## config.mk

```make
export PLATFORM = asap7
export DESIGN_NAME = seg_scan_display
export DESIGN_NICKNAME = d
export VERILOG_FILES = /design/src/rtl/seg_scan_display.sv
export SDC_FILE = /design/constraint.sdc
export NUM_CORES = 1
export LEC_CHECK = 0
export ABC_AREA = 1
export BUFFER_PORTS_ARGS = -buffer_cell BUFx4_ASAP7_75t_R
export CAP_MARGIN = 10
export CELL_PAD_IN_SITES_DETAIL_PLACEMENT = 1
export CELL_PAD_IN_SITES_GLOBAL_PLACEMENT = 2
export CORE_UTILIZATION = 40
export CORNER = WC
export DETAILED_ROUTE_END_ITERATION = 6
export GPL_TIMING_DRIVEN = 0
export PLACE_DENSITY_LB_ADDON = 0.25
export SLEW_MARGIN = 20
export SYNTH_ARGS = -nofsm -noshare
export SYNTH_HDL_FRONTEND = slang
export SYNTH_SLANG_ARGS = --single-unit
```

## constraint.sdc

```tcl
# times in ps, capacitances in fF
create_clock -name clk -period 630 [get_ports clk]
set_input_delay 126 -clock clk [delete_from_list [all_inputs] [get_ports clk]]
set_output_delay 126 -clock clk [all_outputs]
set_load 1 [all_outputs]
```

## src/rtl/seg_scan_display.sv

```systemverilog
// seg_scan_display: multiplexed seven-segment scanner.
//
// Scans DIGITS digits, one SCAN_DIV-cycle slot each, over a shared segment bus.
// Display data is snapshotted once per frame, so a digit never changes mid-frame.
// Brightness is a PWM on-window inside each slot; blinking is frame-count based.
//
// Ports:
//   clk, rst_n    clock, asynchronous active-low reset
//   digit_data    packed hex nibbles, digit k = [4k+3:4k]
//   dp            decimal point per digit
//   blank_mask    1 = digit dark
//   blink_mask    1 = digit blinks while blink_en is set
//   blink_en      global blink enable
//   bright        brightness 0..7, sampled live (not snapshotted)
//   chs           one-hot digit select, polarity per CHS_ACTIVE_LOW
//   oout          {dp, g..a}, polarity per SEG_ACTIVE_LOW
//   frame_tick    one-cycle pulse after each frame boundary
module seg_scan_display #(
    parameter int unsigned DIGITS         = 8,
    parameter int unsigned SCAN_DIV       = 50000,
    parameter int unsigned BLINK_FRAMES   = 64,
    parameter bit          CHS_ACTIVE_LOW = 1'b1,
    parameter bit          SEG_ACTIVE_LOW = 1'b1
) (
    input  logic                  clk,
    input  logic                  rst_n,
    input  logic [4*DIGITS-1:0]   digit_data,
    input  logic [DIGITS-1:0]     dp,
    input  logic [DIGITS-1:0]     blank_mask,
    input  logic [DIGITS-1:0]     blink_mask,
    input  logic                  blink_en,
    input  logic [2:0]            bright,
    output logic [DIGITS-1:0]     chs,
    output logic [7:0]            oout,
    output logic                  frame_tick
);

    localparam int unsigned PRE_W = (SCAN_DIV > 1) ? $clog2(SCAN_DIV) : 1;
    localparam int unsigned IDX_W = (DIGITS > 1) ? $clog2(DIGITS) : 1;
    localparam int unsigned FC_W  = (BLINK_FRAMES > 1) ? $clog2(BLINK_FRAMES) : 1;
    // Must hold 8*SCAN_DIV even when SCAN_DIV is a power of two.
    localparam int unsigned ON_W  = PRE_W + 4;

    localparam logic [PRE_W-1:0]  PRE_LAST = PRE_W'(SCAN_DIV - 1);
    localparam logic [IDX_W-1:0]  IDX_LAST = IDX_W'(DIGITS - 1);
    localparam logic [FC_W-1:0]   FC_LAST  = FC_W'(BLINK_FRAMES - 1);
    localparam logic [DIGITS-1:0] CHS_OFF  = {DIGITS{CHS_ACTIVE_LOW}};
    localparam logic [7:0]        SEG_OFF  = {8{SEG_ACTIVE_LOW}};

    logic [PRE_W-1:0]    r_pre;
    logic [IDX_W-1:0]    r_idx;
    logic [FC_W-1:0]     r_frame_cnt;
    logic                r_phase;
    logic [4*DIGITS-1:0] r_snap_data;
    logic [DIGITS-1:0]   r_snap_dp;
    logic [DIGITS-1:0]   r_snap_blank;
    logic [DIGITS-1:0]   r_snap_blink;
    logic                r_snap_blink_en;
    logic [DIGITS-1:0]   r_chs;
    logic [7:0]          r_oout;
    logic                r_frame_tick;

    logic                w_pre_last;
    logic                w_frame_end;
    logic [ON_W-1:0]     w_on_len;
    logic                w_in_window;
    logic [3:0]          w_nib;
    logic                w_dp_sel;
    logic                w_blank_sel;
    logic                w_blink_sel;
    logic [DIGITS-1:0]   w_onehot;
    logic [6:0]          w_seg;
    logic                w_lit;
    logic [DIGITS-1:0]   w_chs_next;
    logic [7:0]          w_oout_next;

    assign w_pre_last  = (r_pre == PRE_LAST);
    assign w_frame_end = w_pre_last && (r_idx == IDX_LAST);

    assign w_on_len    = ((ON_W'(bright) + ON_W'(1)) * ON_W'(SCAN_DIV)) >> 3;
    assign w_in_window = (ON_W'(r_pre) < w_on_len);

    // Select the snapshot fields of the digit in the current slot.
    always_comb begin
        w_nib       = 4'h0;
        w_dp_sel    = 1'b0;
        w_blank_sel = 1'b0;
        w_blink_sel = 1'b0;
        w_onehot    = '0;
        for (int k = 0; k < DIGITS; k++) begin
            if (r_idx == IDX_W'(k)) begin
                w_nib       = r_snap_data[4*k +: 4];
                w_dp_sel    = r_snap_dp[k];
                w_blank_sel = r_snap_blank[k];
                w_blink_sel = r_snap_blink[k];
                w_onehot[k] = 1'b1;
            end
        end
    end

    // Hex decode, active-high segments g..a.
    always_comb begin
        w_seg = 7'h00;
        case (w_nib)
            4'h0: w_seg = 7'h3F;
            4'h1: w_seg = 7'h06;
            4'h2: w_seg = 7'h5B;
            4'h3: w_seg = 7'h4F;
            4'h4: w_seg = 7'h66;
            4'h5: w_seg = 7'h6D;
            4'h6: w_seg = 7'h7D;
            4'h7: w_seg = 7'h07;
            4'h8: w_seg = 7'h7F;
            4'h9: w_seg = 7'h6F;
            4'hA: w_seg = 7'h77;
            4'hB: w_seg = 7'h7C;
            4'hC: w_seg = 7'h39;
            4'hD: w_seg = 7'h5E;
            4'hE: w_seg = 7'h79;
            default: w_seg = 7'h71;
        endcase
    end

    // Dark slots drive neither select nor segments, so nothing can ghost.
    assign w_lit = !w_blank_sel && !(r_snap_blink_en && w_blink_sel && r_phase) && w_in_window;
    assign w_chs_next  = (w_lit ? w_onehot : '0) ^ CHS_OFF;
    assign w_oout_next = (w_lit ? {w_dp_sel, w_seg} : 8'h00) ^ SEG_OFF;

    always_ff @(posedge clk or negedge rst_n) begin
        if (!rst_n) begin
            r_pre           <= '0;
            r_idx           <= '0;
            r_frame_cnt     <= '0;
            r_phase         <= 1'b0;
            r_snap_data     <= '0;
            r_snap_dp       <= '0;
            r_snap_blank    <= '1;
            r_snap_blink    <= '0;
            r_snap_blink_en <= 1'b0;
            r_chs           <= CHS_OFF;
            r_oout          <= SEG_OFF;
            r_frame_tick    <= 1'b0;
        end else begin
            r_pre        <= w_pre_last ? '0 : r_pre + PRE_W'(1);
            r_chs        <= w_chs_next;
            r_oout       <= w_oout_next;
            r_frame_tick <= w_frame_end;
            if (w_pre_last) begin
                r_idx <= (r_idx == IDX_LAST) ? '0 : r_idx + IDX_W'(1);
            end
            if (w_frame_end) begin
                r_snap_data     <= digit_data;
                r_snap_dp       <= dp;
                r_snap_blank    <= blank_mask;
                r_snap_blink    <= blink_mask;
                r_snap_blink_en <= blink_en;
                if (r_frame_cnt == FC_LAST) begin
                    r_frame_cnt <= '0;
                    r_phase     <= ~r_phase;
                end else begin
                    r_frame_cnt <= r_frame_cnt + FC_W'(1);
                end
            end
        end
    end

    assign chs        = r_chs;
    assign oout       = r_oout;
    assign frame_tick = r_frame_tick;

endmodule
```

==> results.tsv <==
stage	metric	value	unit
run_status	run_status	finished clean	
clock_network	cts_buffer_depth	2	
synthesis	fraction_of_the_mapped_netlist_area_in_simple_logic_gates	0.255	
grt	grt_pass1_vias	5665	
sta	fmax	1750	MHz
floorplan	dieHeight	16.5	um
critical_path	cp_common_cell	NAND2x1	
critical_path	reg2reg_from	r_idx[1]	
finish	post_route_cells_drive_above_1_share	0.226	
clock_network	cts-buffers-inserted	9	
detailed_routing	antenna_violating_nets_post_route	0	
critical_path	end_kind	flop	
clock_network	htree_num_levels	3	
synthesis	combinational_family_with_the_most_area_after_synthesis	simple AND/OR/NAND/NOR gates	
floorplan	rows	53	
grt	grtUsageTotal	0.0814	
critical_path	crit_slowest_cell	DFFASRHQNx1	
synthesis	post_synth_xor_area_fraction	0.0398	
critical_path	worst-path-buf-inv	3	
grt	grt_remaining_overflow	0	
placement	place_congestion	0.557	
sta	period_share	0.909	
finish	final_nets	844	
grt	gr-usage-m3	0.166	
critical_path	timing.critical_path.slowest_cell_delay	119	ps
clock_network	cts-root-buf	BUFx4	
floorplan	starting_density	0.409	
finish	synthToLayoutAreaGrowth	21.0	%
clock_network	clock_latency_on_the_worst_skew_pair	98	ps
hold_path	worstHoldPathType	input port to async pin	
sta	finalSetupViolations	0	
sta	fin_skew	8.31	ps
critical_path	r2r_setup_slack	57	ps
clock_network	post-cts-setup-buffer-count	0	
grt	grt_pass1_wl	2890	um
detailed_routing	wl	1790	um
floorplan	fp.dieW	16.5	um
clock_network	ctsResizeCount	0	
sta	slew_violations	0	
placement	numPortBuffers	75	
grt	grt.m2_usage	0.190	
grt	grt_start_max_net_pins	45	
finish	antennaDiodeCount	0	
critical_path	worstSetupPathDepth	12	
detailed_routing	detailroute.via_count	5696	
sta	hold-worst-slack	18.8	ps
synthesis	synth_fa_ha_area_frac	0.00155	
finish	most-common-layout-cells	100 x DFFASRHQNx1, 100 x TIEHIx1, 83 x INVx1, 83 x BUFx4, 74 x NOR2x1	
detailed_routing	routed_wire_length_per_instance	2.01	um
synthesis	async_set_or_reset_register_ratio_after_synthesis	1.00	
finish	fillers	1410	
grt	grt_busiest_layer	M2	
pwr	static-leakage-power	1.17	uW
critical_path	reg_to_reg_endpoint	chs[2]	
clock_network	clkTransAtPathRegs	43	ps
sta	grt_setup_unrepaired	false	
synthesis	netlist-cell-type-count	38	
critical_path	worst-r2r-cell-count	12	
floorplan	design.die.area	274	um2
pwr	report.power.total	195	uW
synthesis	synth_seq_area_share	0.448	
sta	fin_setup_tns	0	ps
floorplan	standard_cell_core_area	207	um2
clock_network	tritoncts_num_sinks	100	
clock_network	cts_hold_repair.buffers	0	
critical_path	timing_worst_setup_path_type	flop to flop	
sta	max_slew.worst_pin.slew	162	ps
pwr	power.density	1900	mW/mm2
synthesis	flops_latches_synth	100	
sta	slew_headroom	0.493	
detailed_routing	via_per_inst	6.38	
floorplan	floorplan.io_pins	79	
sta	final-hold-violation-count	0	
detailed_routing	detail_route.iter0.violations	119	
synthesis	synth_compound_area_frac	0.172	
detailed_routing	drc	0	
synthesis	ys.warnings.count	1	
critical_path	crit_path_cell_trace	BUFx6f > INVx1 > AND3x1 > NAND2x1 > NAND2x1 > NOR2x1 > NAND3x1 > NOR2x1 > NAND2x1 > AOI21x1 > BUFx12f > NAND2x1	
run	total_of_max_cap_violations	0	
detailed_routing	firstDrtPassIters	4	
sta	timing.final.crit_period	573	ps
synthesis	synth_top_flop_cell	DFFASRHQNx1	
critical_path	cp.arrival	639	ps
clock_network	tritoncts_clock_tree	built	
synthesis	syn_area	84.6	um2
critical_path	maximum_net_fanout_on_the_critical_path	10	
critical_path	timing.critical_path.from_type	flop	
critical_path	cp_top_family	simple AND/OR/NAND/NOR gates	
placement	hpwlAfterDp	1410	um
synthesis	syn_avg_cell_area	0.142	um2
critical_path	worst_ep_required_time	696	ps
synthesis	syn-instance-count	595	
pwr	ir_drop	0.000788	V
grt	grt.m4_usage	0.0165	
## logic make-up (layout without fill, tap and decap cells)
kind of cell / count (synthesis) / in the layout
AND/OR/NAND/NOR: 216 / 216
AO/OA/AOI/OAI: 139 / 139
buffers and inverters: 117 / 210
flip-flops: 100 / 100
XOR/XNOR: 21 / 21
adder cells (fa/ha/maj): 1 / 1
other: 1 / 100
## metrics by stage
| stage | instances | setup WS [ps] | instance area [um2] | utilization |
|---|---|---|---|---|
| 2_1_floorplan | 694 | 115 | 89.0 | - |
| 3_3_place_gp | 875 | 71.8 | 99.7 | 0.481 |
| 6_report | 893 | 57.1 | 102 | 0.494 |
| 5_1_grt | 893 | 34.1 | 102 | 0.494 |
| 3_5_place_dp | 877 | 62.9 | 101 | 0.485 |
| 4_1_cts | 893 | 55.4 | 102 | 0.494 |
## worst max-delay path by stage
stage                          from  endpoint  slack (ps)
after floorplan           bright[2]    chs[6]         115
after global placement     r_idx[1]    chs[6]          72
after detailed placement   r_idx[1]    chs[6]          63
after CTS                  r_idx[1]    chs[6]          55
after global routing       r_idx[1]    chs[6]          34
final                      r_idx[1]    chs[2]          57
## registers in the layout (all words and copies together), names as in the netlist, 6 cells and up
name	cells
chs	8
oout	8
r_frame_cnt	6
r_pre	16
r_snap_blank	8
r_snap_blink	8
r_snap_data	32
r_snap_dp	8
## Yosys cell counts, types with 3 or more instances
cell type    number  share of area
OR4x1             3         0.0036
BUFx6f            4         0.0069
OAI21x1          27          0.037
AND3x1           49          0.051
AND2x2            4         0.0041
OR3x1             5         0.0052
AND4x1            3         0.0036
INVx1            83          0.043
AO21x1           71          0.073
BUFx12f           3         0.0093
OA21x2            8         0.0096
OAI22x1           4         0.0069
NAND3x1          11          0.021
NAND2x2           8          0.014
BUFx3             5         0.0052
AOI21x1          15          0.021
NAND2x1          40          0.041
BUFx2            16          0.014
AOI22x1           7          0.012
DFFASRHQNx1     100           0.45
INVx2             3         0.0021
NOR3x1           10          0.019
XOR2x2           20          0.038
NOR2x1           74          0.076
NOR2x2            5         0.0086
## worst reg2reg max path, stage delays in order (launching register included)
cell and delay (ps):
DFFASRHQNx1 119, BUFx6f 49, INVx1 29, AND3x1 74
NAND2x1 27, NAND2x1 23, NOR2x1 23, NAND3x1 25
NOR2x1 22, NAND2x1 22, AOI21x1 51, BUFx12f 60
NAND2x1 18
## per-layer routing
| layer | vias to the layer above | routed length [um] |
|---|---|---|
| M4 | 50 | 124 |
| M3 | 251 | 886 |
| M5 | 0 | 55 |
| M6 | 0 | 0 |
| M7 | - | 0 |
| M1 | 2194 | - |
| M2 | 3201 | 728 |
## layout make-up
| type | count | area, um2 | share of cell area |
|---|---|---|---|
| plain buffers | 28 | 2.97 | 0.0291 |
| inverters | 89 | 4.08 | 0.0399 |
| clock inverters | 4 | 0.350 | 0.00342 |
| multi-input cells | 377 | 39.6 | 0.387 |
| well taps | 106 | 3.09 | 0.0302 |
| flip-flops and latches | 100 | 37.9 | 0.370 |
| tie cells | 100 | 4.37 | 0.0427 |
| clock buffers | 12 | 1.50 | 0.0147 |
| repair buffers | 77 | 8.46 | 0.0826 |
## power by group
part / switching (uW) / internal [uW]
sequential: 0.00716 / 84.1
clock: 50.5 / 37.5
combinational: 11.3 / 9.94
total: 61.8 / 132
Power figures use the tool's default switching activity.
